File: src/rtl/asymmetric_fifo_n2w.sv
// Narrow-to-wide FWFT FIFO: packs RATIO bytes per wide word, first byte in the LSB lane.
// Optional sticky error flag for illegal push/pop enabled by ASYMMETRIC_FIFO_N2W_ERR_EN.
module asymmetric_fifo_n2w #(
  parameter int NW        = 8,
  parameter int RATIO     = 8,
  parameter int DEPTH     = 8,
  parameter int CW        = 8,
  parameter int AF_MARGIN = 8
) (
  input  logic                clk,
  input  logic                rst,
  input  logic                push,
  input  logic                pop,
  input  logic [NW-1:0]       d,
  output logic [NW*RATIO-1:0] q,
  output logic                full,
  output logic                empty,
  output logic [CW-1:0]       count,
  output logic                almost_empty,
  output logic                almost_full
`ifdef ASYMMETRIC_FIFO_N2W_ERR_EN
  ,
  output logic                err
`endif
);

  localparam int CAP = DEPTH * RATIO;
  localparam int AW  = $clog2(CAP);
  localparam int RW  = $clog2(DEPTH);

  logic [NW-1:0] mem [CAP];
  logic [AW-1:0] wp;
  logic [RW-1:0] rp;
  logic          push_ok;
  logic          pop_ok;

  assign full         = (count == CW'(CAP));
  assign empty        = (count <  CW'(RATIO));
  assign almost_empty = (count <  CW'(2 * RATIO));
  assign almost_full  = (count >= CW'(CAP - AF_MARGIN));

  assign push_ok = push && !full;
  assign pop_ok  = pop && !empty;

  // The oldest word is read straight out of storage so q is valid as soon as empty drops.
  always_comb begin
    q = '0;
    for (int i = 0; i < RATIO; i++) begin
      q[i*NW +: NW] = mem[AW'(rp) * AW'(RATIO) + AW'(i)];
    end
  end

  always_ff @(posedge clk) begin
    if (push_ok) begin
      mem[wp] <= d;
    end
  end

  always_ff @(posedge clk) begin
    if (rst) begin
      wp    <= '0;
      rp    <= '0;
      count <= '0;
    end else begin
      if (push_ok) wp <= wp + 1'b1;
      if (pop_ok)  rp <= rp + 1'b1;
      count <= count + CW'(push_ok) - (pop_ok ? CW'(RATIO) : CW'(0));
    end
  end

`ifdef ASYMMETRIC_FIFO_N2W_ERR_EN
  always_ff @(posedge clk) begin
    if (rst) begin
      err <= 1'b0;
    end else if ((push && full) || (pop && empty)) begin
      err <= 1'b1;
    end
  end
`endif

endmodule
File: config.mk
export PLATFORM = asap7
export DESIGN_NAME = asymmetric_fifo_n2w
export DESIGN_NICKNAME = d
export VERILOG_FILES = /design/src/rtl/asymmetric_fifo_n2w.sv
export SDC_FILE = /design/constraint.sdc
export NUM_CORES = 1
export LEC_CHECK = 0
export BUFFER_PORTS_ARGS = -buffer_cell BUFx4_ASAP7_75t_R
export CORE_MARGIN = 1.2
export CORE_UTILIZATION = 25
export CORNER = TC
export CTS_BUF_LIST = BUFx16f_ASAP7_75t_R
export DETAILED_ROUTE_END_ITERATION = 8
export HOLD_SLACK_MARGIN = 3.0
export REMOVE_ABC_BUFFERS = 1
export SYNTH_ARGS = -nofsm -noshare
export SYNTH_HDL_FRONTEND = slang
export SYNTH_SLANG_ARGS = --single-unit
File: constraint.sdc
# times in ps, capacitances in fF
create_clock -name clk -period 400 [get_ports clk]
set_clock_uncertainty 5 [all_clocks]
set_input_delay 80 -clock clk [delete_from_list [all_inputs] [get_ports clk]]
set_output_delay 80 -clock clk [all_outputs]
set_load 1 [all_outputs]
==> run_results.csv, run 1 <==
group,metric,value,unit
critical_path,r2r_start,"count[0]$_SDFF_PP0_",
floorplanning,pin_count,88,
logic_synthesis,ys_warn_count,1,
worst_hold_path,hold_path.class,"in -> reg",
power,p_switching,1.50,mW
timing,rsz0062_at_grt,"yes",
critical_path,endpoint_kind,"primary output",
global_route,grt_overflow,0,
run_status,status,"finished, violations left",
global_route,track_usage,6.08,%
power,p_sw_share,30.4,%
finish,fill_cells,6697,
flow_run,maxCapViolCount,0,
finish,n_antenna_cell,0,
detailed_routing,drtAntennaViolNets,0,
logic_synthesis,netlist_area,388,um^2
clock_network,cts_tree,"built",
run_status,violations,"setup timing",
critical_path,crit_chain,"BUFx24 > OA211x2 > OR3x1 > OA21x2 > BUFx6f",
timing,finalSetupViolCount,64,
detailed_routing,via_per_inst,7.79,
placed_design,io_buffers,87,
timing,finalWorstSetupSlack,-49.1,ps
floorplanning,num_rows,145,
global_route,grt_pass1_vias,21960,
finish,synthToLayoutAreaGrowth,5.89,%
timing,tightest_slew,197,ps
power,p_total,4.93,mW
critical_path,cp-startpoint,"rp[0]$_SDFFE_PP0P_",
placed_design,gp_congestion,0.539,
critical_path,path_buf_inv,2,
critical_path,critPathSlowestCell,"DFFHQNx3",
finish,final_util,26.7,%
timing,drv_slew,0,
worst_hold_path,hold_start,"rst",
detailed_routing,wire_per_inst,2.84,um
timing,min_period_over_period,112,%
power,seq_power_share,37.1,%
floorplanning,core_area,1540,um^2
clock_network,cts_buffers,28,
logic_synthesis,seq_area_frac_synth,39.9,%
finish,drive_above_1_share,31.8,%
timing,finalCriticalPeriod,449,ps
critical_path,criticalPathCategory,"reg -> out",
floorplanning,start_util,25.2,%
timing,maxSlewHeadroom,38.5,%
floorplanning,die_y,41.8,um
power,p_int,3.43,mW
clock_network,cts_buffer_depth,3,
timing,fin_hold_ws,12.5,ps
critical_path,cp-start-kind,"register",
clock_network,numClockSinks,532,
global_route,grt_pass1_wl,13.4,mm
finish,fin_nets,2950,
power,p_leak,427,nW
logic_synthesis,synth_cell_types,35,
clock_network,cts_htree_levels,1,
logic_synthesis,synth_cells,2961,
timing,finalHoldViolations,0,
placed_design,detailed_place_hpwl,5.66,mm
timing,fin_tns_setup,-2275,ps
logic_synthesis,ys_ff_latch,532,
critical_path,required,315,ps
logic_synthesis,avgSynthCellArea,0.131,um^2
timing,clock.fmax,2230,MHz
global_route,grt_max_degree,80,
clock_network,root_buffer,"BUFx16f",
floorplanning,dieArea,1750,um^2
detailed_routing,drt_iter0_drc,456,
clock_network,clkTransAtPathRegs,19,ps
power,vdd_drop_max,6160,uV
detailed_routing,routed_wl,9.44,mm
detailed_routing,drc,0,
critical_path,cp.arrival,364,ps
power,combinationalPowerShare,39.5,%
critical_path,cp_max_fo,77,
critical_path,slowest_delay,85,ps
detailed_routing,vias,25889,
floorplanning,fp.dieW,41.8,um
power,clockPowerShare,23.3,%
power,power_density,12000,nW/um^2
clock_network,clk_latency,85,ps
detailed_routing,first_pass_iters,4,
critical_path,crit_family,"flip-flops",
-- power groups by stage --
| stage | clock (mW) | sequential, mW | combinational [mW] |
|---|---|---|---|
| after floorplan | 0 | 1.98 | 1.09 |
| after global placement | 0 | 1.88 | 1.72 |
| after detailed placement | 0 | 1.88 | 1.72 |
| after CTS | 1.16 | 1.83 | 1.89 |
| after global routing | 1.20 | 1.83 | 2.05 |
| final | 1.15 | 1.83 | 1.95 |
-- final cells by class --
| cell class | count | area [um^2] | share of cell area [%] |
|---|---|---|---|
| clock inverter | 20 | 1.68 | 0.408 |
| tap | 363 | 10.6 | 2.57 |
| multi-input combinational | 1899 | 188 | 45.8 |
| inverter | 218 | 9.84 | 2.39 |
| sequential | 532 | 155 | 37.7 |
| timing repair buffer | 257 | 35.1 | 8.54 |
| timing repair inverter | 2 | 0.204 | 0.0496 |
| clock buffer | 32 | 10.3 | 2.50 |
-- placed cells by master, fill, tap and decap left out, types with 38 or more instances in the layout --
cell,instances
NAND2x1,636
DFFHQNx1,528
OA21x2,304
OAI21x1,287
INVx1,213
OA211x2,195
AO21x1,118
OR3x1,107
BUFx3,95
BUFx6f,84
AND4x1,67
OR2x2,67
AND3x1,41
BUFx16f,38
-- metrics by stage --
stage / std cells / worst slack (ps) / area (um^2)
3_5_place_dp: 3225 / 26.3 / 386
4_1_cts: 3298 / -46.7 / 406
5_1_grt: 3323 / -63.2 / 411
2_1_floorplan: 2649 / -1503 / 352
6_report: 3323 / -49.1 / 411
3_3_place_gp: 3225 / 22.8 / 386
-- worst paths after layout --
path                     endpoint  slack (ps)  cells past startpoint
max                         q[32]         -49                      5
min           count[4]$_SDFF_PP0_          13                      2
max reg2reg   mem[7][2]$_DFFE_PP_          29                      7
min reg2reg  mem[55][1]$_DFFE_PP_          45                      1
-- kinds of logic (layout without fill, tap and decap cells) --
kind of cell              count (synthesis)  after routing  synth area share [%]
and+or+nand+nor                         968            968                  22.3
AOI/OAI and AO/OA                       920            920                  25.6
DFF                                     532            532                  39.9
buffers and inverters                   530            529                  11.7
xor gates and xnor gates                 11             11                 0.458
-- flip-flops by register name, indices dropped and copies added, names as in the netlist, named ones only --
| register | flops |
|---|---|
| count | 8 |
| mem | 512 |
| rp | 3 |
| wp | 6 |
-- cells in the mapped netlist --
cell type,n,share of area [%]
DFFHQNx1,532,40
AO21x2,14,0.37
BUFx5,1,0.030
BUFx6f,54,2.0
OR3x2,3,0.079
NOR3x2,1,0.075
BUFx12f,45,3.0
AOI211x1,1,0.045
AND2x2,11,0.25
NAND2x2,3,0.11
BUFx2,181,3.4
AND3x1,41,0.92
NOR2x1,4,0.090
AND5x1,1,0.030
XNOR2x1,1,0.045
OA21x2,304,8.0
INVx8,1,0.038
BUFx4f,7,0.21
NAND2x1,648,15
INVx2,1,0.015
XNOR2x2,8,0.33
OR4x1,9,0.24
OR3x1,107,2.4
OA211x2,195,5.9
OAI21x1,287,8.6
OR5x1,4,0.12
NOR3x1,2,0.083
XOR2x2,2,0.083
BUFx4,2,0.053
INVx1,216,2.4
BUFx3,22,0.50
AND4x1,67,1.8
OR2x2,67,1.5
AO21x1,118,2.7
OA31x2,1,0.056
-- metal layers --
layer  wire length (um)  part of all wire (%)  track usage (%)
M2                 4130                    44             15.9
M3                 4420                    47             11.8
M4                  748                   7.9             1.15
M5                  136                   1.4            0.710
M6                    0                     0                0
M7                    0                     0                0
-- what timing repair did --
action / 4_1_cts / 5_1_grt
endpoints found under the setup margin: 65 / 65
cloned: 16 / 17
resized for setup: 146 / 92
hold buffers: 0 / 0
pin swaps: 35 / 23
setup buffers: 5 / 10
No activity file was read; power rests on OpenSTA's default activity.
==> inputs of run 2 (changes only) <==
--- a/config.mk
+++ b/config.mk
@@ -5,7 +5,9 @@
 export SDC_FILE = /design/constraint.sdc
 export NUM_CORES = 1
 export LEC_CHECK = 0
+export ABC_AREA = 1
 export BUFFER_PORTS_ARGS = -buffer_cell BUFx4_ASAP7_75t_R
+export CAP_MARGIN = 20
 export CORE_MARGIN = 1.2
 export CORE_UTILIZATION = 25
 export CORNER = TC
==> run 2 against run 1 <==
- the flow still finishes with violations (setup timing)
- synthesized cell count decreased by 7.2%
- wire length is 2.2% lower
- sequential share of layout area grew 0.49 points
- global-route usage grew 0.39 points
==> run_results.csv, run 2 <==
group,metric,value,unit
run_status,status,"finished, violations left",
run_status,violations,"setup timing",
clock_network,numClockSinks,532,
logic_synthesis,synth_cell_types,27,
finish,synthToLayoutAreaGrowth,10.9,%
critical_path,required,315,ps
detailed_routing,via_per_inst,7.83,
timing,fin_hold_ws,17.3,ps
critical_path,criticalPathCategory,"reg -> out",
clock_network,cts_buffers,30,
finish,regMostFlops,"mem",
floorplanning,die_y,40.7,um
detailed_routing,wire_per_inst,2.88,um
logic_synthesis,async_reset_ff_share,0,%
logic_synthesis,netlist_area,366,um^2
clock_network,clk_latency,85,ps
timing,tightest_slew,196,ps
timing,finalCriticalPeriod,451,ps
logic_synthesis,yosysMostFrequentCell,"OAI21x1",
logic_synthesis,avgSynthCellArea,0.133,um^2
placed_design,detailed_place_hpwl,5.92,mm
logic_synthesis,yosys.area.top_type_share,42.4,%
finish,fin_nets,2836,
placed_design,pre_cts_slack,10.1,ps
global_route,grt_max_degree,73,
logic_synthesis,synthTopCellsByArea,"DFFHQNx1, OAI21x1, AO21x1",
clock_network,cts_htree_levels,1,
finish,final_common_cell,"OAI21x1",
critical_path,rr_worst_depth,9,
finish,drive_above_1_share,17.3,%
critical_path,r2r_start,"count[7]$_SDFF_PP0_",
timing,maxSlewHeadroom,38.9,%
logic_synthesis,ys_warn_count,1,
worst_hold_path,hold_depth,2,
logic_synthesis,synth_cells,2748,
detailed_routing,drc,0,
flow_run,maxCapViolCount,0,
critical_path,cp.arrival,366,ps
logic_synthesis,seq_area_frac_synth,42.4,%
critical_path,cp-start-kind,"register",
timing,finalWorstSetupSlack,-50.6,ps
detailed_routing,drt_iter0_drc,653,
floorplanning,dieArea,1650,um^2
global_route,track_usage,6.48,%
placed_design,io_buffers,87,
power,p_leak,414,nW
logic_synthesis,synthFlopType,"DFFHQNx1",
timing,min_period_over_period,113,%
floorplanning,start_util,25.2,%
finish,n_antenna_cell,0,
floorplanning,pin_count,88,
critical_path,cp_max_fo,6,
global_route,grt_pass1_vias,21820,
placed_design,gp_congestion,0.548,
finish,final_cell_mix,"OAI21x1, DFFHQNx1, AO21x1",
detailed_routing,m2Wirelength,3.93,mm
global_route,grt_overflow,0,
worst_hold_path,min_to,"wp[5]$_SDFFE_PP0P_",
power,vdd_drop_max,4840,uV
timing,rsz0062_at_grt,"yes",
power,power_density,10800,nW/um^2
logic_synthesis,ys_ff_latch,532,
detailed_routing,vias,25062,
finish,largest_reg_flops,512,
timing,drv_slew,0,
finish,fill_cells,6251,
finish,reg_top3,"mem (512), count (8), wp (6)",
logic_synthesis,netlist_top_cells_count,"OAI21x1, DFFHQNx1, AO21x1, NAND2x1, INVx1",
timing,finalSetupViolCount,56,
detailed_routing,routed_wl,9.23,mm
global_route,grt_pass1_wl,13.4,mm
timing,fin_tns_setup,-2274,ps
worst_hold_path,hold_start,"rst",
floorplanning,core_area,1450,um^2
logic_synthesis,synth_top_area_cell,"DFFHQNx1",
clock_network,cts_tree,"built",
critical_path,endpoint_kind,"primary output",
detailed_routing,drtAntennaViolNets,0,
timing,clock.fmax,2220,MHz
power,p_total,4.37,mW
clock_network,cts_buffer_depth,3,
critical_path,r2r_setup_slack,31,ps
critical_path,timing.rr.end,"mem[38][7]$_DFFE_PP_",
clock_network,clkTransAtPathRegs,18,ps
detailed_routing,first_pass_iters,4,
floorplanning,num_rows,141,
detailed_routing,dr_wl_m3,4.50,mm
detailed_routing,wl_m4,624,um
finish,final_util,27.9,%
worst_hold_path,hold_path.class,"in -> reg",
timing,finalHoldViolations,0,
clock_network,root_buffer,"BUFx16f",
floorplanning,fp.dieW,40.7,um
## run 2: worst max path at each step
stage                             start                    to  cells after the start
floorplan            rp[0]$_SDFFE_PP0P_                 q[11]                      5
global placement    count[7]$_SDFF_PP0_  mem[49][5]$_DFFE_PP_                      8
detailed placement  count[7]$_SDFF_PP0_  mem[49][5]$_DFFE_PP_                      8
CTS                  rp[0]$_SDFFE_PP0P_                 q[63]                      8
global route         rp[0]$_SDFFE_PP0P_                 q[63]                      8
finish               rp[0]$_SDFFE_PP0P_                 q[49]                      7
## run 2: report_power, final
group / switching [mW] / internal (mW)
Sequential: 0.0451 / 1.71
Combinational: 0.668 / 0.658
Clock: 0.612 / 0.672
## run 2: worst max-delay path, cell delays in order, from the launching register on
cell,delay (ps)
DFFHQNx3,83
INVx4,17
NOR2x2,26
BUFx12f,29
BUFx6f,28
AO221x1,28
OA22x2,26
BUFx4,27
## run 2: repair_timing
| action | CTS | global route |
|---|---|---|
| cloned | 13 | 2 |
| pin swaps | 56 | 49 |
| hold buffers | 0 | 0 |
| endpoints found under the setup margin | 64 | 122 |
| gates resized for setup | 145 | 38 |
| setup buffers | 13 | 20 |
## run 2: metrics by stage
step / instance area [um^2] / cells
2_1_floorplan: 347 / 2516
3_3_place_gp: 381 / 3097
3_5_place_dp: 381 / 3097
4_1_cts: 403 / 3179
5_1_grt: 406 / 3201
6_report: 406 / 3201
## run 2: area by class of cell
type,count,area (um^2),share of cell area (%)
Tap cell,353,10.3,2.54
Clock buffer,38,12.2,3.00
Multi-Input combinational cell,1700,179,44.2
Inverter,284,12.8,3.16
Clock inverter,18,1.76,0.435
Timing Repair Buffer,276,34.4,8.47
Sequential cell,532,155,38.2
## run 2: cells by family (layout without fill, tap and decap cells)
kind of cell           after synthesis  after routing  synth area share [%]
flip-flops                         532            532                  42.4
buffers and inverters              516            616                  8.71
XOR/XNOR                             4              4                 0.175
AO/OA/AOI/OAI                     1305           1305                  38.8
AND/OR/NAND/NOR                    391            391                  9.93
## run 2: per-layer routing
layer | GRT usage [%] | vias up | share of wire [%]
M1 | - | 9485 | -
M2 | 16.3 | 14380 | 43
M3 | 13.2 | 1079 | 49
M4 | 0.929 | 118 | 6.8
M5 | 0.947 | 0 | 1.9
M6 | 0 | 0 | 0
M7 | 0 | - | 0
==> inputs of run 3 (changes only) <==
--- a/config.mk
+++ b/config.mk
@@ -14,6 +14,7 @@
 export CTS_BUF_LIST = BUFx16f_ASAP7_75t_R
 export DETAILED_ROUTE_END_ITERATION = 8
 export HOLD_SLACK_MARGIN = 3.0
+export PLACE_DENSITY = 0.54
 export REMOVE_ABC_BUFFERS = 1
 export SYNTH_ARGS = -nofsm -noshare
 export SYNTH_HDL_FRONTEND = slang
==> constraint.sdc (replaced) <==
# times in ps, capacitances in fF
create_clock -name clk -period 410 [get_ports clk]
set_clock_uncertainty 5 [all_clocks]
set_input_delay 82 -clock clk [delete_from_list [all_inputs] [get_ports clk]]
set_output_delay 82 -clock clk [all_outputs]
set_load 1 [all_outputs]
==> run 3 against run 2 <==
- the flow still finishes with violations (setup timing)
- flip-flop and latch count stayed put
- power is 2.2% lower
- combinational power hardly changed
- first-iteration DRC count is 13% lower
- final area is 0.40% lower
- count of clock-buffer cells in the layout is 1 lower
- register-to-register slack worse by 14 ps
- clock power is 3% lower
- worst setup slack better by 11 ps
- wire length is 2.9% higher
- critical path type unchanged
- highest routed layer unchanged
==> run_results.csv, run 3 (synthesis gave the netlist of run 2 again) <==
group,metric,value,unit
timing,finalSetupViolCount,56,
placed_design,detailed_place_hpwl,5.75,mm
power,combinationalPowerShare,30.7,%
critical_path,cp.arrival,363,ps
finish,regMostFlops,"mem",
finish,fin_nets,2814,
finish,final_cell_mix,"OAI21x1, DFFHQNx1, AO21x1",
power,p_sw_share,30.5,%
critical_path,cp-startpoint,"rp[0]$_SDFFE_PP0P_",
placed_design,dpl_cell_area,380,um^2
timing,finalHoldViolations,0,
critical_path,criticalPathCategory,"reg -> out",
detailed_routing,first_pass_iters,4,
detailed_routing,via_per_inst,7.89,
power,clockPowerShare,29.0,%
critical_path,cp_max_fo,19,
timing,tightest_slew,207,ps
clock_network,root_buffer,"BUFx16f",
floorplanning,fp.dieW,40.7,um
critical_path,r2r_start,"count[3]$_SDFF_PP0_",
power,p_leak,409,nW
timing,finalWorstSetupSlack,-39.9,ps
clock_network,cts_buffer_depth,3,
floorplanning,dieArea,1650,um^2
clock_network,cts_tree,"built",
detailed_routing,wire_per_inst,2.99,um
finish,drive_above_1_share,16.5,%
power,p_switching,1.30,mW
detailed_routing,drtAntennaViolNets,0,
global_route,grt_pass1_vias,21944,
placed_design,gp_congestion,0.536,
floorplanning,die_y,40.7,um
placed_design,io_buffers,87,
clock_network,numClockSinks,532,
floorplanning,pin_count,88,
placed_design,dp_cells,3079,
finish,design_area,404,um^2
clock_network,clk_latency,84,ps
timing,finalCriticalPeriod,450,ps
run_status,status,"finished, violations left",
critical_path,cp-start-kind,"register",
clock_network,cts_htree_levels,2,
power,seq_power_share,40.3,%
run_status,violations,"setup timing",
clock_network,cts_buffers,34,
detailed_routing,m2Wirelength,4.00,mm
critical_path,endpoint_kind,"primary output",
finish,largest_reg_flops,512,
power,power_density,10600,nW/um^2
detailed_routing,drc,0,
flow_run,maxCapViolCount,0,
detailed_routing,drt_iter0_drc,569,
global_route,grt_max_degree,73,
detailed_routing,dr_wl_m3,4.68,mm
global_route,grt_pass1_wl,13.7,mm
worst_hold_path,hold_start,"rst",
detailed_routing,vias,25068,
timing,maxSlewHeadroom,35.2,%
finish,reg_top3,"mem (512), count (8), wp (6)",
floorplanning,start_util,25.2,%
timing,clock.fmax,2220,MHz
power,vdd_drop_max,3800,uV
detailed_routing,wl_m4,653,um
global_route,grt_overflow,0,
finish,final_common_cell,"OAI21x1",
timing,min_period_over_period,110,%
global_route,track_usage,6.67,%
timing,rsz0062_at_grt,"yes",
floorplanning,num_rows,141,
detailed_routing,routed_wl,9.49,mm
timing,drv_slew,0,
clock_network,clkTransAtPathRegs,17,ps
floorplanning,core_area,1450,um^2
finish,stdcell_count,3179,
power,p_int,2.97,mW
finish,synthToLayoutAreaGrowth,10.5,%
placed_design,pre_cts_slack,15.9,ps
critical_path,required,323,ps
worst_hold_path,hold_path.class,"in -> reg",
finish,n_antenna_cell,0,
run 3: cell types whose count changed in the layout (fill, tap and decap cells not counted), sizes merged:
cell	before	now
BUF	314	287
INV	301	305
CKINVDC	1	2
run 3: final cells by class:
type                       count  area [um^2]
inverter                     284         12.8
multi-input combinational   1700          179
fill                        6286         1050
sequential                   532          155
timing repair buffer         250         32.7
clock inverter                23         2.13
tap                          353         10.3
clock buffer                  37         11.9
run 3: power groups by stage:
stage               clock network, mW  logic, mW  registers [mW]
floorplan                           0      0.765            1.80
global placement                    0       1.18            1.77
detailed placement                  0       1.18            1.77
CTS                              1.26       1.31            1.72
global route                     1.30       1.38            1.72
finish                           1.24       1.31            1.72
run 3: metrics by stage:
step	total power [mW]	hold slack, ps	util [%]	TNS [ps]
finish	4.27	24.4	27.8	-1524
floorplan	2.56	56.1	-	-116592
CTS	4.29	16.3	27.6	-1916
detailed placement	2.95	57.6	26.1	0
global placement	2.95	57.2	26.1	0
global route	4.41	20.1	27.8	-2314
run 3: per-layer routing:
layer  vias to the layer above  GRT usage (%)  share of wire (%)
M4                         137           1.23                6.9
M1                        9441              -                  -
M2                       14411           16.4                 42
M6                           0              0                  0
M7                           -              0                  0
M5                           0          0.875                1.7
M3                        1079           13.7                 49
run 3: what timing repair did:
action / CTS / global route
pin swaps: 25 / 39
cloned: 17 / 5
gates resized for setup: 106 / 57
setup buffers: 16 / 4
setup endpoints to repair: 64 / 107
endpoints found under the hold margin: 0 / 0
hold buffers: 0 / 0
run 3: worst paths after layout:
check / to / slack [ps] / cells after the start
max reg2reg: mem[17][5]$_DFFE_PP_ / 17 / 8
min: wp[5]$_SDFFE_PP0P_ / 24 / 2
min reg2reg: mem[36][3]$_DFFE_PP_ / 58 / 2
max: q[62] / -40 / 6
run 3: worst max-delay path, cell delays in order (launching register included):
cell and delay [ps]:
DFFHQNx3 85, BUFx6f 28, NOR2x2 22, BUFx24 33, AO221x1 46, OA22x2 30, BUFx6f 18
